**config.mk**
```make
export PLATFORM = asap7
export DESIGN_NAME = uart_tx_shifter
export DESIGN_NICKNAME = d
export VERILOG_FILES = /design/src/rtl/uart_pkg.sv /design/src/rtl/uart_tx_shifter.sv
export SDC_FILE = /design/constraint.sdc
export NUM_CORES = 1
export LEC_CHECK = 0
export BUFFER_PORTS_ARGS = -buffer_cell BUFx2_ASAP7_75t_R
export CELL_PAD_IN_SITES_DETAIL_PLACEMENT = 0
export CELL_PAD_IN_SITES_GLOBAL_PLACEMENT = 1
export CORE_AREA = 1 1 7.5 7.7
export CORNER = TC
export DETAILED_ROUTE_END_ITERATION = 10
export DIE_AREA = 0 0 8.5 8.7
export PLACE_DENSITY_LB_ADDON = 0.1
export SETUP_SLACK_MARGIN = 15.0
export SYNTH_ARGS = -nofsm -noshare
export SYNTH_HDL_FRONTEND = slang
export SYNTH_SLANG_ARGS = --single-unit
export TNS_END_PERCENT = 1
```
**constraint.sdc**
```tcl
# times in ps, capacitances in fF
create_clock -name clock -period 574 [get_ports clock]
set_input_delay 28.7 -clock clock [delete_from_list [all_inputs] [get_ports clock]]
set_output_delay 28.7 -clock clock [all_outputs]
set_load 1 [all_outputs]
```
**src/rtl/uart_pkg.sv**
```systemverilog
// Shared UART definitions: transmit FSM states, nominal baud divider and frame sizing.
package uart_pkg;

   typedef enum logic [2:0] {
      TX_IDLE,
      TX_START,
      TX_DATA,
      TX_PARITY,
      TX_STOP
   } tx_state_t;

   // 50 MHz / 38400 baud, counted 0..BAUD_DIV by the bit timing block
   localparam int BAUD_DIV = 1302;

   function automatic int frame_bits(input int data_bits, input int parity_en, input int stop_bits);
      return 1 + data_bits + ((parity_en != 0) ? 1 : 0) + stop_bits;
   endfunction

endpackage

```
**src/rtl/uart_tx_shifter.sv**
```systemverilog
// UART transmit datapath: holding register plus shift register, framed onto txd one bit per bit_tick.
//
// state     | meaning
// TX_IDLE   | line at mark, waiting for a tick with the holding register full
// TX_START  | start bit (0) on the line
// TX_DATA   | data bits on the line, LSB first
// TX_PARITY | parity bit on the line
// TX_STOP   | stop bit(s) (1) on the line; last one may chain straight into the next frame
module uart_tx_shifter
   import uart_pkg::*;
#(
   parameter int DATA_BITS  = 8,
   parameter int PARITY_EN  = 0,
   parameter int PARITY_ODD = 0,
   parameter int STOP_BITS  = 1
) (
   input  logic                 clock,
   input  logic                 reset,
   input  logic                 bit_tick,
   input  logic                 xmit_go,
   input  logic [DATA_BITS-1:0] tx_data,
   output logic                 tx_empty,
   output logic                 tx_idle,
   output logic                 tx_overrun,
   output logic                 txd
);

   localparam int                CNT_W     = (DATA_BITS > 1) ? $clog2(DATA_BITS) : 1;
   localparam logic [CNT_W-1:0]  LAST_BIT  = CNT_W'(DATA_BITS - 1);
   localparam logic              LAST_STOP = 1'(STOP_BITS - 1);
   localparam logic              ODD       = 1'(PARITY_ODD);

   tx_state_t            state, state_n;
   logic [DATA_BITS-1:0] hold, hold_n;
   logic [DATA_BITS-1:0] shift, shift_n;
   logic [CNT_W-1:0]     bit_cnt, bit_cnt_n;
   logic                 stop_cnt, stop_cnt_n;
   logic                 par, par_n;
   logic                 txd_n, empty_n, idle_n, overrun_n;
   logic                 load;

   always_ff @(posedge clock) begin
      if (reset) begin
         state      <= TX_IDLE;
         hold       <= '0;
         shift      <= '0;
         bit_cnt    <= '0;
         stop_cnt   <= 1'b0;
         par        <= 1'b0;
         txd        <= 1'b1;
         tx_empty   <= 1'b1;
         tx_idle    <= 1'b1;
         tx_overrun <= 1'b0;
      end else begin
         state      <= state_n;
         hold       <= hold_n;
         shift      <= shift_n;
         bit_cnt    <= bit_cnt_n;
         stop_cnt   <= stop_cnt_n;
         par        <= par_n;
         txd        <= txd_n;
         tx_empty   <= empty_n;
         tx_idle    <= idle_n;
         tx_overrun <= overrun_n;
      end
   end

   always_comb begin
      state_n    = state;
      hold_n     = hold;
      shift_n    = shift;
      bit_cnt_n  = bit_cnt;
      stop_cnt_n = stop_cnt;
      par_n      = par;
      txd_n      = txd;
      empty_n    = tx_empty;
      idle_n     = tx_idle;
      overrun_n  = 1'b0;
      load       = 1'b0;

      // A write and a transfer can never both act: one needs tx_empty=1, the other tx_empty=0.
      if (xmit_go) begin
         if (tx_empty) begin
            hold_n  = tx_data;
            empty_n = 1'b0;
         end else begin
            overrun_n = 1'b1;
         end
      end

      if (bit_tick) begin
         case (state)
            TX_IDLE: begin
               if (!tx_empty) load = 1'b1;
               else           txd_n = 1'b1;
            end
            TX_START: begin
               txd_n     = shift[0];
               shift_n   = shift >> 1;
               bit_cnt_n = '0;
               state_n   = TX_DATA;
            end
            TX_DATA: begin
               if (bit_cnt == LAST_BIT) begin
                  stop_cnt_n = 1'b0;
                  if (PARITY_EN != 0) begin
                     state_n = TX_PARITY;
                     txd_n   = par;
                  end else begin
                     state_n = TX_STOP;
                     txd_n   = 1'b1;
                  end
               end else begin
                  txd_n     = shift[0];
                  shift_n   = shift >> 1;
                  bit_cnt_n = bit_cnt + 1'b1;
               end
            end
            TX_PARITY: begin
               state_n    = TX_STOP;
               txd_n      = 1'b1;
               stop_cnt_n = 1'b0;
            end
            TX_STOP: begin
               if (stop_cnt == LAST_STOP) begin
                  if (!tx_empty) begin
                     load = 1'b1;
                  end else begin
                     state_n = TX_IDLE;
                     idle_n  = 1'b1;
                     txd_n   = 1'b1;
                  end
               end else begin
                  stop_cnt_n = stop_cnt + 1'b1;
               end
            end
            default: state_n = TX_IDLE;
         endcase
      end

      if (load) begin
         shift_n = hold;
         par_n   = (^hold) ^ ODD;
         empty_n = 1'b1;
         idle_n  = 1'b0;
         txd_n   = 1'b0;
         state_n = TX_START;
      end
   end

endmodule

```
==> results of run 1 <==
critical path: cells and delay by family (launching register included):
kind / cells / cell delay [ps]
simple gates: 1 / 107
compound gates: 2 / 73
flops: 1 / 89
through the flow:
stage | hold slack [ps] | instances
after floorplan | 30.6 | 155
after global placement | 55.7 | 206
after detailed placement | 56.3 | 206
after CTS | 0.759 | 211
after global routing | 0.0566 | 215
final | 0.891 | 215
synth_stat cells (all sizes together):
| cell type | number | area share |
|---|---|---|
| AO21 | 11 | 0.052 |
| AND5 | 1 | 0.0057 |
| BUF | 12 | 0.068 |
| OR3 | 4 | 0.017 |
| XOR2 | 1 | 0.0078 |
| NOR3 | 1 | 0.0078 |
| OA211 | 23 | 0.13 |
| AND3 | 4 | 0.017 |
| NOR2 | 11 | 0.047 |
| AOI211 | 3 | 0.026 |
| OA21 | 3 | 0.015 |
| NAND3 | 1 | 0.014 |
| INV | 18 | 0.043 |
| OR4 | 1 | 0.0050 |
| DFFHQN | 26 | 0.37 |
| OAI22 | 1 | 0.0071 |
| NAND2 | 20 | 0.091 |
| AO221 | 2 | 0.014 |
| OAI21 | 4 | 0.023 |
| AND4 | 3 | 0.016 |
| AND2 | 4 | 0.017 |
| OR2 | 1 | 0.0043 |
routing by layer:
metal	global-route usage	up-vias	part of all wire
M1	-	556	-
M2	0.127	726	0.40
M3	0.120	43	0.51
M4	0.0181	8	0.059
M5	0.0197	0	0.022
M6	0	0	0
M7	0	-	0
state kept, by name, summed over array words and instances (netlist names):
| signal | flops |
|---|---|
| hold | 8 |
| shift | 8 |
| bit_cnt | 3 |
| state | 3 |
| tx_empty | 1 |
| tx_idle | 1 |
| tx_overrun | 1 |
| txd | 1 |
layout make-up:
type	count	share of cell area
clock buffer	4	0.0151
inverter	18	0.0399
multi-input combinational	99	0.476
sequential	26	0.340
tap	48	0.0628
timing repair buffer	20	0.0654
final timing paths:
| kind | to | slack [ps] | cells past startpoint |
|---|---|---|---|
| hold reg to reg | shift[7] | 65 | 2 |
| setup / recovery | shift[2] | 293 | 3 |
| setup reg to reg | shift[2] | 293 | 3 |
| hold / removal | hold[1] | 0.9 | 2 |
cell families after synthesis:
group / after synthesis / share of synthesized area
flops: 26 / 0.370
xor+xnor: 1 / 0.00783
simple gates: 51 / 0.243
compound gates: 47 / 0.268
buf+inv: 30 / 0.111
power by group through the flow:
stage,combinational (mW),sequential [mW],clock [mW]
finish,0.0169,0.0590,0.0251
global route,0.0179,0.0591,0.0264
CTS,0.0166,0.0590,0.0252
detailed placement,0.0164,0.0614,0
global placement,0.0162,0.0614,0
floorplan,0.0158,0.0606,0
==> impl_metrics.env, run 1 <==
export IMPL_clock_root_buffer="BUFx2"
export IMPL_clockBufferDepth=2
export IMPL_die_h_microns=8.70
export IMPL_grt_pass1_wl_microns=559
export IMPL_grt_total_usage=0.0586
export IMPL_cp_required_ps=616
export IMPL_synth_fp_nets=167
export IMPL_p_sw_uw=27.7
export IMPL_num_io_pins=16
export IMPL_clock_latency_ps=51
export IMPL_pre_cts_ws_ps=293
export IMPL_ys_seq_area_frac=0.370
export IMPL_pwr_share_seq=0.584
export IMPL_drive_gt1_frac=0.431
export IMPL_postLayoutCoreUtil=0.535
export IMPL_route_m4_wl_microns=19
export IMPL_ant_nets=0
export IMPL_wl_m2_microns=129
export IMPL_rsz0062_at_grt="no"
export IMPL_cp_arrival_ps=323
export IMPL_slew_headroom=0.501
export IMPL_clkSinkCount=26
export IMPL_layout_common_cells="DFFHQNx1, OA211x2, BUFx2"
export IMPL_netlist_area_sq_um=20.5
export IMPL_switching_share=0.275
export IMPL_timing_final_ws_setup_ps=293
export IMPL_powerDensity_nw_per_um2=4530
export IMPL_drtPass1Iterations=3
export IMPL_vias_per_cell=6.20
export IMPL_first_iter_violations=5
export IMPL_crit_start="tx_empty"
export IMPL_vias=1333
export IMPL_cts_clk_slew_worst_paths_ps=45
export IMPL_r2r_start="tx_empty"
export IMPL_power_frac_comb=0.167
export IMPL_cts_setup_buffers=0
export IMPL_grt_overflow_total=0
export IMPL_holdBufCountCts=1
export IMPL_rows=24
export IMPL_total_power_uw=101
export IMPL_tritoncts="built"
export IMPL_coreArea_sq_um=41.6
export IMPL_p_leak_nw=19.2
export IMPL_initial_utilization=0.492
export IMPL_final_common_cell="DFFHQNx1"
export IMPL_min_period_ps=281
export IMPL_io_buffers=15
export IMPL_hold_path_startpoint="tx_data[1]"
export IMPL_diodes=0
export IMPL_htree_levels=1
export IMPL_intPower_uw=73.2
export IMPL_ir_drop_mv=0.951
export IMPL_finalSetupViolCount=0
export IMPL_die_area_sq_um=74.0
export IMPL_ys_types=30
export IMPL_cp_slowest_cell="AND4x1"
export IMPL_finalCritPeriodShare=0.490
export IMPL_yosys_warnings=1
export IMPL_dp_hpwl_microns=224
export IMPL_critPathMaxFanout=19
export IMPL_cpPeakStageDelay_ps=107
export IMPL_path_cells="AND4x1 > OA211x2 > AO21x2"
export IMPL_fin_area_sq_um=22.3
export IMPL_status="finished clean"
export IMPL_place_gp_congestion=0.487
export IMPL_wl_m3_microns=162
export IMPL_numCtsBuffers=3
export IMPL_grt_pass1_vias=1345
export IMPL_grt_max_degree=20
export IMPL_place_area_sq_um=21.6
export IMPL_area_sequential_sq_um=7.58
export IMPL_startpoint_type="flop"
export IMPL_avgSynthCellArea_sq_um=0.132
export IMPL_tns_ps=0
export IMPL_report_final_slew_viol_count=0
export IMPL_die_w_microns=8.50
export IMPL_clock_fmax_mhz=3550
export IMPL_clockPowerShare=0.248
export IMPL_critPathCaptureType="flop"
export IMPL_fin_nets=180
export IMPL_finClkSkew_ps=4.74
export IMPL_synth_cells=155
export IMPL_drt_total_wl_microns=320
export IMPL_path_class="reg -> reg"
export IMPL_fillers=222
export IMPL_maxCapViolCount=0
export IMPL_hold_viol_final=0
export IMPL_area_delta_synth_final_pct=8.83
export IMPL_post_drt_wl_per_cell_microns=1.49
export IMPL_hold_path_class="in -> reg"
export IMPL_tightest_slew_ps=160
export IMPL_synth_seq_cells=26
export IMPL_post_route_drc_count=0
export IMPL_cts_resized=0
export IMPL_multi_input_area_sq_um=10.6
Power figures use the tool's default switching activity.
==> run 2: changes to the inputs <==
Settings changed: ABC_AREA set to 1, CORE_AREA 1 1 7.5 7.7 to 1 1 7.9 8.1, DIE_AREA 0 0 8.5 8.7 to 0 0 8.9 9.1.
Clock period 574 ps to 280 ps, I/O delays scaled along.
==> impl_metrics.env, run 2 <==
export IMPL_die_h_microns=9.10
export IMPL_clock_latency_ps=51
export IMPL_area_delta_synth_final_pct=18.4
export IMPL_multi_input_area_sq_um=11.7
export IMPL_cp_arrival_ps=293
export IMPL_hold_viol_final=0
export IMPL_synthXorXnorAreaFrac=0.00744
export IMPL_clkSinkCount=26
export IMPL_report_final_slew_viol_count=0
export IMPL_critPathMaxFanout=6
export IMPL_cts_clk_slew_worst_paths_ps=46
export IMPL_coreArea_sq_um=48.1
export IMPL_yosys_area_share_simple=0.254
export IMPL_synth_area_leaders="DFFHQNx1, NAND2x1, OAI21x1, AOI21x1, OA211x2"
export IMPL_die_area_sq_um=81.0
export IMPL_path_class="reg -> reg"
export IMPL_wl_m3_microns=201
export IMPL_ir_drop_mv=2.13
export IMPL_netlist_area_sq_um=21.5
export IMPL_top_regs="hold (8), shift (8)"
export IMPL_diodes=0
export IMPL_clock_root_buffer="BUFx2"
export IMPL_hold_path_class="in -> reg"
export IMPL_finalCritPeriodShare=0.914
export IMPL_finClkSkew_ps=4.59
export IMPL_synth_compound_area_frac=0.281
export IMPL_p_leak_nw=22.3
export IMPL_powerDensity_nw_per_um2=8360
export IMPL_slew_headroom=0.773
export IMPL_place_area_sq_um=23.9
export IMPL_tns_ps=0
export IMPL_async_flop_share=0
export IMPL_rows=26
export IMPL_dp_cells=233
export IMPL_yosys_top_cells_count="NAND2x1, DFFHQNx1, OAI21x1"
export IMPL_place_gp_congestion=0.521
export IMPL_rsz0062_at_grt="no"
export IMPL_pre_cts_ws_ps=10.4
export IMPL_synth_flop_cell="DFFHQNx1"
export IMPL_fillers=271
export IMPL_synthAdderAreaFrac=0
export IMPL_ant_nets=0
export IMPL_synth_seq_cells=26
export IMPL_route_m4_wl_microns=13
export IMPL_layout_common_cells="BUFx2, NAND2x1, DFFHQNx1"
export IMPL_grt_pass1_vias=1466
export IMPL_vias_per_cell=5.67
export IMPL_instances_no_fill=254
export IMPL_grt_total_usage=0.0596
export IMPL_critPathCaptureType="flop"
export IMPL_drtPass1Iterations=2
export IMPL_clockBufferDepth=2
export IMPL_tritoncts="built"
export IMPL_synth_fp_nets=177
export IMPL_min_period_ps=256
export IMPL_avgSynthCellArea_sq_um=0.131
export IMPL_synth_cells=165
export IMPL_status="finished clean"
export IMPL_cts_resized=0
export IMPL_fin_area_sq_um=25.5
export IMPL_clock_fmax_mhz=3910
export IMPL_post_drt_wl_per_cell_microns=1.43
export IMPL_cp_required_ps=317
export IMPL_tightest_slew_ps=72.5
export IMPL_ys_types=26
export IMPL_area_sequential_sq_um=7.58
export IMPL_wl_m2_microns=135
export IMPL_synth_comb_area_leader="compound AO/OA/AOI/OAI gates"
export IMPL_numCtsBuffers=3
export IMPL_dp_hpwl_microns=282
export IMPL_finalSetupViolCount=0
export IMPL_yosys_warnings=1
export IMPL_yosysTopAreaCell="DFFHQNx1"
export IMPL_synth_most_common_cell="NAND2x1"
export IMPL_final_common_cell="BUFx2"
export IMPL_initial_utilization=0.448
export IMPL_grt_max_degree=17
export IMPL_ys_seq_area_frac=0.352
export IMPL_grt_overflow_total=0
export IMPL_timing_final_ws_setup_ps=24.0
export IMPL_post_route_drc_count=0
export IMPL_die_w_microns=8.90
export IMPL_vias=1439
export IMPL_first_iter_violations=43
export IMPL_synth_top_cell_area_share=0.352
export IMPL_maxCapViolCount=0
export IMPL_top_layer="M5"
export IMPL_startpoint_type="flop"
export IMPL_drive_gt1_frac=0.337
export IMPL_fin_nets=215
export IMPL_num_io_pins=16
export IMPL_htree_levels=1
export IMPL_grt_pass1_wl_microns=608
export IMPL_io_buffers=15
export IMPL_drt_total_wl_microns=362
## run 2: critical path, cell delays in order, from the launching register on
cell	delay, ps
DFFHQNx1	86
NAND3x2	43
NOR2x1	28
OAI21x1	44
NAND2x1	21
AOI21x1	15
## run 2: per-layer routing
| layer | up-vias | GRT usage |
|---|---|---|
| M1 | 607 | - |
| M5 | 0 | 0.0172 |
| M6 | 0 | 0 |
| M7 | - | 0 |
| M2 | 777 | 0.118 |
| M3 | 40 | 0.136 |
| M4 | 15 | 0.0144 |
## run 2: final timing paths
check | depth (start not counted) | from | slack (ps) | endpoint
worst max register to register | 5 | state[2] | 24 | shift[6]
worst min-delay path | 3 | tx_data[6] | 3 | hold[6]
worst min register to register | 1 | tx_empty | 65 | tx_overrun
worst max-delay path | 5 | state[2] | 24 | shift[6]
## run 2: metrics by stage
| stage | utilization | hold slack, ps | power [mW] |
|---|---|---|---|
| after floorplan | - | 16.6 | 0.160 |
| after global placement | 0.496 | 38.6 | 0.167 |
| after detailed placement | 0.496 | 38.3 | 0.167 |
| after CTS | 0.525 | 1.87 | 0.214 |
| after global routing | 0.530 | 0.110 | 0.220 |
| final | 0.530 | 3.11 | 0.213 |
## run 2: cell families (layout without fill, tap and decap cells)
| logic type | count (synthesis) | count (layout) |
|---|---|---|
| AND/OR/NAND/NOR | 53 | 53 |
| flip-flops | 26 | 26 |
| XOR/XNOR | 1 | 1 |
| buffers and inverters | 31 | 68 |
| AO/OA/AOI/OAI | 54 | 54 |
## run 2: where the power goes
part | internal (mW) | switching, mW
combinational | 0.0208 | 0.0258
clock | 0.0127 | 0.0343
sequential | 0.116 | 0.00415
total | 0.149 | 0.0643
## run 2: cell type report
cell class              instances  area share
clock buffers                   3     0.00857
clock inverters                 1     0.00286
inverters                      23      0.0457
multi-input cells             108       0.458
flip-flops and latches         26       0.297
well taps                      52      0.0594
repair buffers                 41       0.128
## run 2: timing repair
item,CTS,global route
setup endpoints to repair,5,0
setup buffers,2,0
hold buffers,12,3
hold endpoints to repair,21,3
==> run 3: changes to the inputs <==
Settings changed: CORE_AREA 1 1 7.9 8.1 to 1 1 8.1 8.3, DIE_AREA 0 0 8.9 9.1 to 0 0 9.1 9.3.
==> impl_metrics.env, run 3 (same netlist as run 2, synthesis figures left out) <==
export IMPL_top_regs="hold (8), shift (8)"
export IMPL_switching_share=0.292
export IMPL_numCtsBuffers=3
export IMPL_powerDensity_nw_per_um2=8570
export IMPL_p_sw_uw=63.4
export IMPL_clock_root_buffer="BUFx2"
export IMPL_report_final_slew_viol_count=0
export IMPL_pwr_share_seq=0.553
export IMPL_intPower_uw=154
export IMPL_drive_gt1_frac=0.327
export IMPL_ff2ff_path_depth=9
export IMPL_tritoncts="built"
export IMPL_critPathCaptureType="flop"
export IMPL_vias_per_cell=5.62
export IMPL_ir_drop_mv=2.22
export IMPL_grt_pass1_vias=1372
export IMPL_clkSinkCount=26
export IMPL_clock_latency_ps=52
export IMPL_vias=1410
export IMPL_initial_utilization=0.434
export IMPL_die_w_microns=9.10
export IMPL_dp_cells=233
export IMPL_num_io_pins=16
export IMPL_fin_area_sq_um=25.3
export IMPL_clock_fmax_mhz=3950
export IMPL_slew_headroom=0.766
export IMPL_grt_total_usage=0.0541
export IMPL_path_class="reg -> reg"
export IMPL_tightest_slew_ps=75.0
export IMPL_ant_nets=0
export IMPL_p_leak_nw=22.1
export IMPL_tns_ps=0
export IMPL_route_m4_wl_microns=14
export IMPL_postLayoutCoreUtil=0.510
export IMPL_reg2reg_setup_slack_ps=27
export IMPL_io_buffers=15
export IMPL_place_gp_congestion=0.551
export IMPL_status="finished clean"
export IMPL_hold_path_endpoint="shift[7]"
export IMPL_post_route_drc_count=0
export IMPL_wl_m3_microns=166
export IMPL_maxCapViolCount=0
export IMPL_hold_viol_final=0
export IMPL_rows=26
export IMPL_power_frac_comb=0.210
export IMPL_fin_nets=212
export IMPL_final_common_cell="NAND2x1"
export IMPL_cp_arrival_ps=289
export IMPL_timing_final_ws_setup_ps=27.1
export IMPL_hold_depth=3
export IMPL_instances_no_fill=251
export IMPL_pre_cts_ws_ps=24.9
export IMPL_first_iter_violations=8
export IMPL_clockBufferDepth=2
export IMPL_place_area_sq_um=23.9
export IMPL_hold_path_class="in -> reg"
export IMPL_critPathMaxFanout=7
export IMPL_die_area_sq_um=84.6
export IMPL_r2r_start="state[1]"
export IMPL_cp_required_ps=316
export IMPL_cts_clk_slew_worst_paths_ps=46
export IMPL_area_delta_synth_final_pct=17.6
export IMPL_grt_max_degree=17
export IMPL_grt_overflow_total=0
export IMPL_post_drt_wl_per_cell_microns=1.34
export IMPL_finalSetupViolCount=0
export IMPL_min_period_ps=253
export IMPL_startpoint_type="flop"
export IMPL_rsz0062_at_grt="no"
export IMPL_htree_levels=1
export IMPL_clockPowerShare=0.237
export IMPL_drtPass1Iterations=3
export IMPL_layout_common_cells="NAND2x1, BUFx2, DFFHQNx1"
export IMPL_die_h_microns=9.30
export IMPL_r2r_end="shift[5]"
export IMPL_drt_total_wl_microns=337
export IMPL_grt_pass1_wl_microns=586
export IMPL_wl_m2_microns=147
export IMPL_diodes=0
export IMPL_hold_path_startpoint="reset"
export IMPL_finClkSkew_ps=5.83
export IMPL_finalCritPeriodShare=0.903
export IMPL_coreArea_sq_um=49.7
export IMPL_dp_hpwl_microns=271
-- run 3: changes by cell type in the layout (fill, tap and decap cells not counted), sizes merged --
cell	change
BUF	-2
INV	-1
-- run 3: through the flow --
| step | hold WS, ps | power [mW] |
|---|---|---|
| 5_1_grt | 0.267 | 0.224 |
| 3_3_place_gp | 38.2 | 0.166 |
| 4_1_cts | 0.845 | 0.217 |
| 2_1_floorplan | 16.6 | 0.160 |
| 6_report | 0.951 | 0.217 |
| 3_5_place_dp | 38.5 | 0.166 |
-- run 3: routing by layer --
metal	share of wire	GRT usage
M2	0.44	0.125
M3	0.49	0.104
M4	0.042	0.0191
M5	0.027	0.0160
M6	0	0
M7	0	0
-- run 3: layout make-up --
type                    instances  area, sq um
fillers                       262         24.3
multi-input cells             108         11.7
flip-flops and latches         26         7.58
repair buffers                 38         3.05
well taps                      52         1.52
inverters                      23         1.17
clock buffers                   4        0.335
-- run 3: critical path: stages, from the launching register on --
cell and delay, ps:
DFFHQNx1 62, BUFx6f 29, INVx8 11, NAND3x2 15, NOR2x1 26, INVx3 15
AOI21x1 25, BUFx6f 28, NAND2x1 11, AOI21x1 12
-- run 3: what timing repair did --
action | CTS | global route
resized for setup | 0 | 1
hold buffers | 12 | 0
endpoints found under the setup margin | 0 | 6
setup buffers | 0 | 2
hold endpoints to repair | 21 | 0
-- run 3: how the worst max path moves through the flow --
stage	startpoint	endpoint	slack [ps]	cells after the start
floorplan	state[2]	shift[0]	30	6
global placement	state[0]	shift[4]	29	7
global route	state[1]	shift[2]	15	9
finish	state[1]	shift[5]	27	9
CTS	state[0]	shift[5]	17	7
detailed placement	state[0]	shift[5]	25	7
-- run 3: power by group through the flow --
stage          Sequential [mW]  Clock [mW]  Combinational, mW
3_3_place_gp             0.125           0             0.0410
2_1_floorplan            0.124           0             0.0354
5_1_grt                  0.121      0.0554             0.0478
6_report                 0.120      0.0516             0.0455
3_5_place_dp             0.125           0             0.0412
4_1_cts                  0.120      0.0527             0.0441
